--- src/rtl/md_if.sv ---
// md_if: EX-stage multiply/divide request/response bundle between pipeline (master) and unit (slave).
interface md_if #(parameter int XLEN = 32);
  logic            start;
  logic            kill;
  logic [2:0]      mul_mode;
  logic [XLEN-1:0] src1;
  logic [XLEN-1:0] src2;
  logic            busy;
  logic            done;
  logic [XLEN-1:0] result;
  modport master (output start, kill, mul_mode, src1, src2, input busy, done, result);
  modport slave  (input start, kill, mul_mode, src1, src2, output busy, done, result);
endinterface

--- src/rtl/md_exec_unit.sv ---
// md_exec_unit: iterative RV32M multiply/divide unit (IDLE->CALC->FIX->DONE).
// MD_FAST_MUL_EN selects a single-cycle multiplier for modes 0-3.
module md_exec_unit #(
  parameter int XLEN  = 32,
  parameter int CNT_W = 6
) (
  input logic clk,
  input logic rst,
  md_if.slave m
);
  typedef enum logic [1:0] {IDLE, CALC, FIX, DONE} state_t;
  state_t              r_state, w_next;
  logic [2:0]          r_mode;
  logic [CNT_W-1:0]    r_cnt;
  logic [2*XLEN-1:0]   r_acc;
  logic [XLEN-1:0]     r_b, r_result;
  logic                r_neg, r_rneg;
  logic                w_div, w_s1, w_s2, w_dz, w_ovf, w_fast, w_ge;
  logic [XLEN-1:0]     w_a1, w_a2, w_diff, w_quo, w_remv, w_sel;
  logic [XLEN:0]       w_msum, w_rem;
  logic [2*XLEN-1:0]   w_fprod, w_init, w_step, w_prod;
`ifdef MD_FAST_MUL_EN
  localparam logic FAST_MUL = 1'b1;
  assign w_fprod = {{XLEN{1'b0}}, w_a1} * {{XLEN{1'b0}}, w_a2};
`else
  localparam logic FAST_MUL = 1'b0;
  assign w_fprod = '0;
`endif
  assign w_div  = m.mul_mode[2];
  assign w_s1   = m.src1[XLEN-1] & (m.mul_mode == 3'd1 || m.mul_mode == 3'd2 || m.mul_mode == 3'd4 || m.mul_mode == 3'd6);
  assign w_s2   = m.src2[XLEN-1] & (m.mul_mode == 3'd1 || m.mul_mode == 3'd4 || m.mul_mode == 3'd6);
  assign w_a1   = w_s1 ? -m.src1 : m.src1;
  assign w_a2   = w_s2 ? -m.src2 : m.src2;
  assign w_dz   = w_div & (m.src2 == '0);
  assign w_ovf  = (m.mul_mode == 3'd4 || m.mul_mode == 3'd6) & (m.src1 == {1'b1, {(XLEN-1){1'b0}}}) & (&m.src2);
  assign w_fast = w_dz | w_ovf | (FAST_MUL & ~w_div);
  // Fast paths preload the accumulator so FIX selects them like any other {remainder, quotient} / product.
  assign w_init = w_dz  ? {m.src1, {XLEN{1'b1}}} :
                  w_ovf ? {{XLEN{1'b0}}, 1'b1, {(XLEN-1){1'b0}}} :
                  w_div ? {{XLEN{1'b0}}, w_a1} :
                  FAST_MUL ? w_fprod : {{XLEN{1'b0}}, w_a2};
  assign w_msum = {1'b0, r_acc[2*XLEN-1:XLEN]} + {1'b0, r_acc[0] ? r_b : {XLEN{1'b0}}};
  assign w_rem  = {r_acc[2*XLEN-1:XLEN], r_acc[XLEN-1]};
  assign w_ge   = w_rem >= {1'b0, r_b};
  assign w_diff = w_rem[XLEN-1:0] - r_b;
  assign w_step = r_mode[2] ? {w_ge ? w_diff : w_rem[XLEN-1:0], r_acc[XLEN-2:0], w_ge}
                            : {w_msum, r_acc[XLEN-1:1]};
  assign w_prod = r_neg ? -r_acc : r_acc;
  assign w_quo  = r_neg ? -r_acc[XLEN-1:0] : r_acc[XLEN-1:0];
  assign w_remv = r_rneg ? -r_acc[2*XLEN-1:XLEN] : r_acc[2*XLEN-1:XLEN];
  assign w_sel  = (r_mode == 3'd0) ? w_prod[XLEN-1:0] :
                  !r_mode[2] ? w_prod[2*XLEN-1:XLEN] :
                  !r_mode[1] ? w_quo : w_remv;
  always_comb begin
    w_next = r_state;
    if (m.kill) w_next = IDLE;
    else if (r_state == IDLE) w_next = m.start ? (w_fast ? FIX : CALC) : IDLE;
    else if (r_state == CALC) w_next = (r_cnt == CNT_W'(XLEN-1)) ? FIX : CALC;
    else if (r_state == FIX) w_next = DONE;
    else w_next = IDLE;
  end
  always_ff @(posedge clk) begin
    if (rst) begin
      r_state  <= IDLE;
      r_mode   <= '0;
      r_cnt    <= '0;
      r_acc    <= '0;
      r_b      <= '0;
      r_neg    <= 1'b0;
      r_rneg   <= 1'b0;
      r_result <= '0;
    end else begin
      r_state <= w_next;
      if (r_state == IDLE && m.start && !m.kill) begin
        r_mode <= m.mul_mode;
        r_cnt  <= '0;
        r_acc  <= w_init;
        r_b    <= w_div ? w_a2 : w_a1;
        r_neg  <= ~(w_dz | w_ovf) & (w_s1 ^ w_s2);
        r_rneg <= ~(w_dz | w_ovf) & w_s1;
      end else if (r_state == CALC) begin
        r_acc <= w_step;
        r_cnt <= r_cnt + CNT_W'(1);
      end
      if (r_state == FIX && !m.kill) r_result <= w_sel;
    end
  end
  assign m.busy   = (r_state != IDLE);
  assign m.done   = (r_state == DONE);
  assign m.result = r_result;
endmodule

--- src/flat_wrapper.sv ---
// flat-port wrapper written by rule: the top's interface ports become plain ports
module md_exec_unit_flat 
#(
  parameter int XLEN  = 32,
  parameter int CNT_W = 6
)
  (clk, rst, m_start, m_kill, m_mul_mode, m_src1, m_src2, m_busy, m_done, m_result);
  md_if #(.XLEN(XLEN)) m_i ();
  input logic clk;
  input logic rst;
  input wire logic [$bits(m_i.start)-1:0] m_start;
  input wire logic [$bits(m_i.kill)-1:0] m_kill;
  input wire logic [$bits(m_i.mul_mode)-1:0] m_mul_mode;
  input wire logic [$bits(m_i.src1)-1:0] m_src1;
  input wire logic [$bits(m_i.src2)-1:0] m_src2;
  output wire logic [$bits(m_i.busy)-1:0] m_busy;
  output wire logic [$bits(m_i.done)-1:0] m_done;
  output wire logic [$bits(m_i.result)-1:0] m_result;
  assign m_i.start = m_start;
  assign m_i.kill = m_kill;
  assign m_i.mul_mode = m_mul_mode;
  assign m_i.src1 = m_src1;
  assign m_i.src2 = m_src2;
  assign m_busy = m_i.busy;
  assign m_done = m_i.done;
  assign m_result = m_i.result;
  md_exec_unit #(.XLEN(XLEN), .CNT_W(CNT_W)) u_core (.clk(clk), .rst(rst), .m(m_i));
endmodule
--- config.mk ---
export PLATFORM = ihp-sg13g2
export DESIGN_NAME = md_exec_unit_flat
export DESIGN_NICKNAME = d
export VERILOG_FILES = /design/src/rtl/md_if.sv /design/src/rtl/md_exec_unit.sv /design/src/flat_wrapper.sv
export SDC_FILE = /design/constraint.sdc
export NUM_CORES = 1
export LEC_CHECK = 0
export BUFFER_PORTS_ARGS = -buffer_cell sg13g2_buf_4
export CORE_MARGIN = 18
export CORE_UTILIZATION = 40
export DETAILED_ROUTE_END_ITERATION = 10
export GPL_ROUTABILITY_DRIVEN = 0
export SLEW_MARGIN = 10
export SYNTH_ARGS = -nofsm -noshare
export SYNTH_HDL_FRONTEND = slang
export SYNTH_SLANG_ARGS = --single-unit
--- constraint.sdc ---
create_clock -name clk -period 6.87 [get_ports clk]
set_input_delay 1.374 -clock clk [delete_from_list [all_inputs] [get_ports clk]]
set_output_delay 1.374 -clock clk [all_outputs]
set_load 0.01 [all_outputs]
==> results.toml, run 1 <==
[status]
status = "finished with violations"
violations = "fanout limit"

[setup_path]
slowest_delay_ns = 0.45
critPathCaptureType = "register"
crit_chain = "buf_4 > nor4_2 > nand4_1 > nor4_2 > nand3_1 > nor2b_2 > nand3_1 > nand2b_2 > or2_1 > nor2_1 > a22oi_1 > or2_1 > o21ai_1"
start_kind = "primary input"
r2r-end = "u_core.r_acc[62]$_SDFFE_PP0P_"
ff2ff_setup_slack_ns = 3.41
crit_required_ns = 7.12
path_max_fanout = 8
crit_path_top_delay_cell = "nor2_1"
critPathArrivalTime_ns = 3.89
rr_worst_depth = 15
r2r-start = "u_core.r_acc[0]$_SDFFE_PP0P_"
crit_type = "primary input to register"

[cts]
tritoncts = "built"
cts_root_buf = "buf_8"
hold_buffers = 0
postCtsSetupRepairBufs = 0
cts_inserted_buffers = 49
htreeDepth = 5
clk_pin_slew_ns = 0.03
cts.sinks = 141
cts_resized = 0
cts_buffer_depth = 3
clkLatencyLatePin_ns = 0.39

[synthesis]
yosysSeqAreaShare = 0.226
synth.most_common_cell = "o21ai_1"
yosys-top-cells-count = "o21ai_1 (316), buf_1 (267), nor2_1 (267), nand2_1 (262), a21oi_1 (233)"
synth_top_area_frac = 0.226
synth.distinct_cells = 37
synth_area_leaders = "dfrbpq_1 (23%), o21ai_1 (9.4%), xnor2_1 (8.4%)"
synth_seq_cells = 141
synth_largest_area_cell = "dfrbpq_1"
ys.flop_type = "dfrbpq_1"
syn_area_um2 = 30500
postSynthAreaPerCell_um2 = 11.7
synthCells = 2609
yosys_warnings = 1

[detailed_routing]
wl_um = 93700
wl_per_cell_um = 33.6
first_iter_violations = 1835
drc = 0
via_per_inst = 6.96
dr.pass1.iters = 5
ant_nets = 0
route.vias.total = 19392

[global_route]
grt_antenna_before_repair = 0
grt-ovfl-total = 0
grt_pass1_wl_um = 136000
grt_max_degree = 17
grt_usage = 0.123
grt_pass1_vias = 18023

[layout]
final_nets = 2847
antenna-diode-count = 0
drive_gt1_frac = 0.0649
fillerInstances = 4774
areaGrowthSynthToFinish_pct = 8.88

[sta]
drv_slew = 0
finalSetupViolations = 0
tns_ns = 0
maxSlewHeadroom = 0.755
hold_viol = 0
min_period_ns = 3.63
clock.fmax_ghz = 0.275
tightest_slew_ns = 0.613
finalCritPeriodShare = 0.529
rsz0062_at_grt = "false"
drv_fanout = 1
finClkSkew_ns = 0.00926

[min_path]
hold_path.class = "register to register"
min_to = "u_core.m.result[13]$_SDFFE_PP0P_"
min_path_cells = 2
min_from = "u_core.m.result[13]$_SDFFE_PP0P_"

[floorplanning]
dieArea_um2 = 97500
num_rows = 72
fp.dieW_um = 312
core_um2 = 75100
ios = 105
tap-cell-count = 0
start_util = 0.406
die_h_um = 312

[place]
portBuffers = 104
post-dp-hpwl_um = 77500

[power]
finalPower_mw = 2.95
ir_worst_vdd_mv = 5.79
p_leak_nw = 2750
p_per_area_nw_per_um2 = 88.7

[run]
cap_viol_max_count = 0
==> metal layers <==
| metal | up-vias | part of all wire | track usage | routed length, µm |
|---|---|---|---|---|
| Metal5 | - | 0.0095 | 0.00220 | 890 |
| Metal4 | 60 | 0.11 | 0.0156 | 9910 |
| Metal3 | 1223 | 0.45 | 0.197 | 41800 |
| Metal2 | 8963 | 0.44 | 0.285 | 41200 |
| Metal1 | 9146 | - | - | - |
==> power by group <==
part,total [mW],switching (mW),internal (mW)
Sequential,1.20,0.0410,1.16
Clock,1.03,0.329,0.697
Combinational,0.722,0.469,0.252
Total,2.95,0.839,2.11
==> cell usage in the layout (no fill, tap or decap), types with 11 or more instances in the layout <==
cell type	netlist	routed
buf_1	267	231
nand2b_1	52	52
and4_1	13	13
mux2_1	22	22
xor2_1	61	61
a22oi_1	68	68
tiehi	1	141
and3_1	13	13
nor2_1	267	267
and2_1	67	67
or3_1	11	11
inv_1	98	111
nor4_1	27	27
nand2_1	262	262
xnor2_1	176	176
a221oi_1	84	84
nor3_1	59	59
or2_1	48	48
dfrbpq_1	141	141
buf_16	0	16
nand3_1	64	64
buf_8	6	33
nor2b_1	43	43
a21oi_1	233	233
a21o_1	41	41
o21ai_1	316	316
or4_1	11	11
buf_4	38	104
nand4_1	36	36
==> worst max-delay path: cells and delay by family <==
| kind | cells | cell delay (ns) |
|---|---|---|
| and+or+nand+nor | 10 | 2.21 |
| AOI/OAI and AO/OA | 2 | 0.21 |
| buffers and inverters | 1 | 0.08 |
==> worst max path at each step <==
stage / startpoint / endpoint / slack (ns)
floorplan: m_src1[1] / u_core.r_state[1]$_SDFF_PP0_ / 3.45
global placement: m_src2[0] / u_core.r_acc[41]$_SDFFE_PP0P_ / 2.95
detailed placement: m_src2[0] / u_core.r_acc[41]$_SDFFE_PP0P_ / 2.89
CTS: m_src2[0] / u_core.r_acc[41]$_SDFFE_PP0P_ / 3.30
global route: m_src2[0] / u_core.r_acc[41]$_SDFFE_PP0P_ / 3.08
finish: m_src2[0] / u_core.r_acc[41]$_SDFFE_PP0P_ / 3.24
==> sequential cells by signal, summed over array words and instances, names as in the netlist <==
register and cells:
u_core.r_cnt 6, u_core.r_mode 3, u_core.m.result 32, u_core.r_state 2
u_core.r_neg 1, u_core.r_acc 64, u_core.r_rneg 1, u_core.r_b 32
==> stage by stage <==
stage | instances | cell area [µm²] | hold WS (ns) | worst slack [ns] | util
2_1_floorplan | 2749 | 31500 | 0.287 | 3.45 | -
3_3_place_gp | 2725 | 31700 | 0.283 | 2.95 | 0.421
3_5_place_dp | 2725 | 31700 | 0.283 | 2.89 | 0.421
4_1_cts | 2787 | 33200 | 0.293 | 3.30 | 0.442
5_1_grt | 2787 | 33200 | 0.320 | 3.08 | 0.442
6_report | 2787 | 33200 | 0.289 | 3.24 | 0.442
==> cell type report <==
class / count / area [µm²] / share of cell area
Clock buffer: 49 / 1500 / 0.0453
Multi-Input combinational cell: 2006 / 20000 / 0.601
Sequential cell: 141 / 6910 / 0.208
Tie cell: 141 / 1020 / 0.0308
Timing Repair Buffer: 335 / 3190 / 0.0959
Inverter: 102 / 562 / 0.0169
Clock inverter: 13 / 70.8 / 0.00213
==> cell families after synthesis <==
logic type      count (synthesis)  share of synthesized area
compound gates                742                      0.244
other cells                     1                   0.000238
xor+xnor                      237                      0.113
flops                         141                      0.226
buf+inv                       461                      0.119
simple gates                 1005                      0.284
mux                            22                     0.0131
Power figures use the tool's default switching activity.
==> inputs of run 2 (changes only) <==
clock period = 3.36 ns   (was 6.87 ns; I/O delays follow)
==> results.toml, run 2 (synthesis results as in run 1) <==
[layout]
mostFrequentLayoutCells = "o21ai_1 (316), nor2_1 (267), nand2_1 (262)"
drive_gt1_frac = 0.0681
multi_input_area_um2 = 20000
areaGrowthSynthToFinish_pct = 9.37
final_nets = 2863
fillerInstances = 4788
final_common_cell = "o21ai_1"
largest_register_ffs = 64
antenna-diode-count = 0
largest_register = "u_core.r_acc"
ff_latch_area_um2 = 6910

[sta]
rsz0062_at_grt = "false"
min_period_ns = 2.97
tightest_slew_ns = 0.618
maxSlewHeadroom = 0.754
clock.fmax_ghz = 0.337
drv_slew = 0
drv_fanout = 1
tns_ns = 0
finalCritPeriodShare = 0.883
hold_viol = 0
finClkSkew_ns = 0.0284
finalSetupViolations = 0

[cts]
clkLatencyLatePin_ns = 0.40
cts.sinks = 141
cts_buffer_depth = 3
cts_resized = 0
tritoncts = "built"
htreeDepth = 5
postCtsSetupRepairBufs = 0
clk_pin_slew_ns = 0.03
hold_buffers = 0
cts_inserted_buffers = 49
cts_root_buf = "buf_8"

[setup_path]
path_buf_inv = 2
crit_type = "register to register"
critPathArrivalTime_ns = 3.20
slowest_delay_ns = 0.37
critPathTopFamily = "compound AO/OA/AOI/OAI gates"
start_kind = "register"
crit_path_top_delay_cell = "dfrbpq_1"
crit_chain = "buf_1 > buf_2 > a21oi_1 > nor3_1 > nand4_1 > a21oi_1 > a22oi_1 > and4_1 > o21ai_1 > a221oi_1 > o21ai_1 > nand4_1 > xnor2_1 > a221oi_1"
critPathCaptureType = "register"
path_max_fanout = 8
crit_required_ns = 3.60

[detailed_routing]
wl_um = 93900
drc = 0
first_iter_violations = 1835
ant_nets = 0
via_per_inst = 6.96
route.vias.total = 19520
wl_per_cell_um = 33.5
dr.pass1.iters = 5

[power]
ir_worst_vdd_mv = 6.64
finalPower_mw = 6.04
p_per_area_nw_per_um2 = 181
p_leak_nw = 2740

[min_path]
hold_path.class = "register to register"

[status]
violations = "fanout limit"
status = "finished with violations"

[floorplanning]
start_util = 0.406
ios = 105
tap-cell-count = 0
dieArea_um2 = 97500
num_rows = 72
fp.dieW_um = 312
die_h_um = 312
core_um2 = 75100

[place]
post-dp-hpwl_um = 77900
portBuffers = 104

[global_route]
grt_antenna_before_repair = 0
grt-ovfl-total = 0
grt_max_degree = 17
grt_usage = 0.123
grt_pass1_wl_um = 137000
grt_pass1_vias = 18272

[run]
cap_viol_max_count = 0
## run 2: worst paths after layout
path                                   startpoint                         endpoint  slack, ns  cells past startpoint
hold reg to reg   u_core.m.result[1]$_SDFFE_PP0P_  u_core.m.result[1]$_SDFFE_PP0P_       0.30                      2
setup reg to reg     u_core.r_acc[0]$_SDFFE_PP0P_    u_core.r_acc[62]$_SDFFE_PP0P_       0.39                     14
setup / recovery     u_core.r_acc[0]$_SDFFE_PP0P_    u_core.r_acc[62]$_SDFFE_PP0P_       0.39                     14
hold / removal    u_core.m.result[1]$_SDFFE_PP0P_  u_core.m.result[1]$_SDFFE_PP0P_       0.30                      2
## run 2: worst reg2reg max path: stages (launching register included)
cell,delay (ns)
dfrbpq_1,0.37
buf_1,0.26
buf_2,0.18
a21oi_1,0.05
nor3_1,0.24
nand4_1,0.15
a21oi_1,0.21
a22oi_1,0.20
and4_1,0.21
o21ai_1,0.19
a221oi_1,0.26
o21ai_1,0.09
nand4_1,0.15
xnor2_1,0.13
a221oi_1,0.15
## run 2: area by class of cell
type | instances | area share
Inverter | 102 | 0.0168
Tie cell | 141 | 0.0307
Clock inverter | 13 | 0.00212
Sequential cell | 141 | 0.207
Clock buffer | 49 | 0.0451
Multi-Input combinational cell | 2006 | 0.598
Timing Repair Buffer | 351 | 0.0999
## run 2: routing by layer
metal | wire length, µm | up-vias | track usage
Metal4 | 9450 | 37 | 0.0141
Metal2 | 41700 | 9082 | 0.289
Metal5 | 446 | - | 0.00112
Metal3 | 42300 | 1236 | 0.199
Metal1 | - | 9165 | -
## run 2: stage by stage
stage          utilization  setup slack, ns  area, µm²  std cells  hold WS (ns)
4_1_cts              0.444            0.491      33400       2803         0.295
6_report             0.444            0.392      33400       2803         0.297
3_3_place_gp         0.424            0.405      31800       2741         0.282
5_1_grt              0.444            0.181      33400       2803         0.323
3_5_place_dp         0.424            0.383      31800       2741         0.286
2_1_floorplan            -            0.637      31500       2749         0.287
## run 2: power breakdown
group	internal, mW	total [mW]	switching, mW
clock	1.43	2.10	0.670
combinational	0.531	1.50	0.967
sequential	2.36	2.45	0.0839
total	4.32	6.04	1.72
==> inputs of run 3 (changes only) <==
PLACE_DENSITY = 0.57   (was default)
REMOVE_ABC_BUFFERS = 1   (was default)
==> results.toml, run 3 (synthesis results as in run 1) <==
[detailed_routing]
dr.pass1.iters = 5
wl_um = 93900
route.vias.total = 19153
wl_per_cell_um = 33.4
via_per_inst = 6.81
first_iter_violations = 1509
drc = 0
ant_nets = 0

[floorplanning]
die_h_um = 312
ios = 105
start_util = 0.406
num_rows = 72
core_um2 = 75100
dieArea_um2 = 97500
fp.dieW_um = 312
tap-cell-count = 0

[sta]
drv_slew = 0
hold_viol = 0
finalSetupViolations = 0
tightest_slew_ns = 0.553
min_period_ns = 2.93
clock.fmax_ghz = 0.341
maxSlewHeadroom = 0.780
finClkSkew_ns = 0.0118
drv_fanout = 1
finalCritPeriodShare = 0.873
rsz0062_at_grt = "false"

[place]
post-dp-hpwl_um = 77500
portBuffers = 104
place_area_um2 = 31900

[layout]
ff_latch_area_um2 = 6910
largest_register = "u_core.r_acc"
drive_gt1_frac = 0.0683
final_nets = 2872
final_common_cell = "o21ai_1"
areaGrowthSynthToFinish_pct = 9.54
antenna-diode-count = 0
design_area_um2 = 33400
mostFrequentLayoutCells = "o21ai_1 (316), nor2_1 (267), nand2_1 (262)"
largest_register_ffs = 64
multi_input_area_um2 = 20000
fillerInstances = 4862

[power]
ir_worst_vdd_mv = 7.45
p_leak_nw = 2720
p_switching_mw = 1.72
finalPower_mw = 6.04
sw_frac_of_total = 0.285
power_frac_clock = 0.352
internal_power_mw = 4.31
seqPwrFrac = 0.407
share_comb_of_total_power = 0.241
p_per_area_nw_per_um2 = 181

[cts]
tritoncts = "built"
clk_pin_slew_ns = 0.03
cts.sinks = 141
postCtsSetupRepairBufs = 0
cts_buffer_depth = 3
cts_resized = 0
cts_inserted_buffers = 49
clkLatencyLatePin_ns = 0.39
htreeDepth = 5
hold_buffers = 0
cts_root_buf = "buf_8"

[setup_path]
crit_type = "register to register"
crit_required_ns = 3.60
ff2ff_setup_slack_ns = 0.43
critPathCaptureType = "register"
path_max_fanout = 8
critPathArrivalTime_ns = 3.17
start_kind = "register"
r2r-end = "u_core.r_acc[62]$_SDFFE_PP0P_"
r2r-start = "u_core.r_acc[39]$_SDFFE_PP0P_"
rr_worst_depth = 13
crit_start = "u_core.r_acc[39]$_SDFFE_PP0P_"

[run]
cap_viol_max_count = 0

[global_route]
grt_pass1_vias = 18499
grt_antenna_before_repair = 0
grt_pass1_wl_um = 138000
grt_use_metal2 = 0.272
top_usage_layer = "Metal2"
grt_max_degree = 17
grt_util_metal4 = 0.00396
grt_usage = 0.124
grt-ovfl-total = 0
use_metal3 = 0.222

[min_path]
min_from = "u_core.m.result[1]$_SDFFE_PP0P_"
min_to = "u_core.m.result[1]$_SDFFE_PP0P_"
min_path_cells = 2
hold_path.class = "register to register"

[status]
violations = "fanout limit"
status = "finished with violations"
## run 3: cell types whose count changed in the layout (fill, tap and decap cells not counted)
cell   delta
buf_1     +8
buf_2     +4
buf_4     -3
## run 3: worst max-delay path by stage
stage | cells past startpoint | to | slack (ns)
floorplan | 6 | u_core.r_b[21]$_SDFFE_PP0P_ | -0.61
global placement | 14 | u_core.r_acc[41]$_SDFFE_PP0P_ | 0.31
detailed placement | 13 | u_core.r_acc[38]$_SDFFE_PP0P_ | 0.27
CTS | 13 | u_core.r_acc[62]$_SDFFE_PP0P_ | 0.45
global route | 13 | u_core.r_acc[62]$_SDFFE_PP0P_ | 0.21
finish | 13 | u_core.r_acc[62]$_SDFFE_PP0P_ | 0.43
## run 3: area by class of cell
cell class	count	share of cell area
repair buffers	360	0.101
multi-input cells	2006	0.598
clock buffers	49	0.0450
flip-flops and latches	141	0.207
inverters	102	0.0168
clock inverters	13	0.00212
tie cells	141	0.0306
## run 3: power groups by stage
| stage | sequential (mW) | clock, mW | combinational, mW |
|---|---|---|---|
| 2_1_floorplan | 2.47 | 0 | 0.874 |
| 3_3_place_gp | 2.47 | 0 | 1.40 |
| 3_5_place_dp | 2.47 | 0 | 1.41 |
| 4_1_cts | 2.45 | 2.14 | 1.42 |
| 5_1_grt | 2.46 | 2.22 | 1.58 |
| 6_report | 2.46 | 2.12 | 1.46 |
## run 3: routing by layer
metal,wire length [µm],share of wire
Metal2,41100,0.44
Metal4,5570,0.059
Metal3,46900,0.50
Metal5,348,0.0037
## run 3: per-stage QoR
stage / hold WS (ns) / std cells / setup WS, ns / setup TNS [ns] / util
final: 0.288 / 2812 / 0.427 / 0 / 0.445
after CTS: 0.295 / 2812 / 0.446 / 0 / 0.445
after detailed placement: 0.287 / 2750 / 0.266 / 0 / 0.424
after global placement: 0.282 / 2750 / 0.314 / 0 / 0.424
after floorplan: 0.287 / 2390 / -0.605 / -14.47 / -
after global routing: 0.307 / 2812 / 0.207 / 0 / 0.445
## run 3: critical path: stages (launching register included)
cell and delay [ns]:
dfrbpq_1 0.25, buf_2 0.16, a22oi_1 0.18, o21ai_1 0.14, a21oi_1 0.15, o21ai_1 0.12, o21ai_1 0.27, and4_1 0.33
o21ai_1 0.19, a221oi_1 0.41, a21o_1 0.17, nand4_1 0.13, xnor2_1 0.13, a221oi_1 0.15
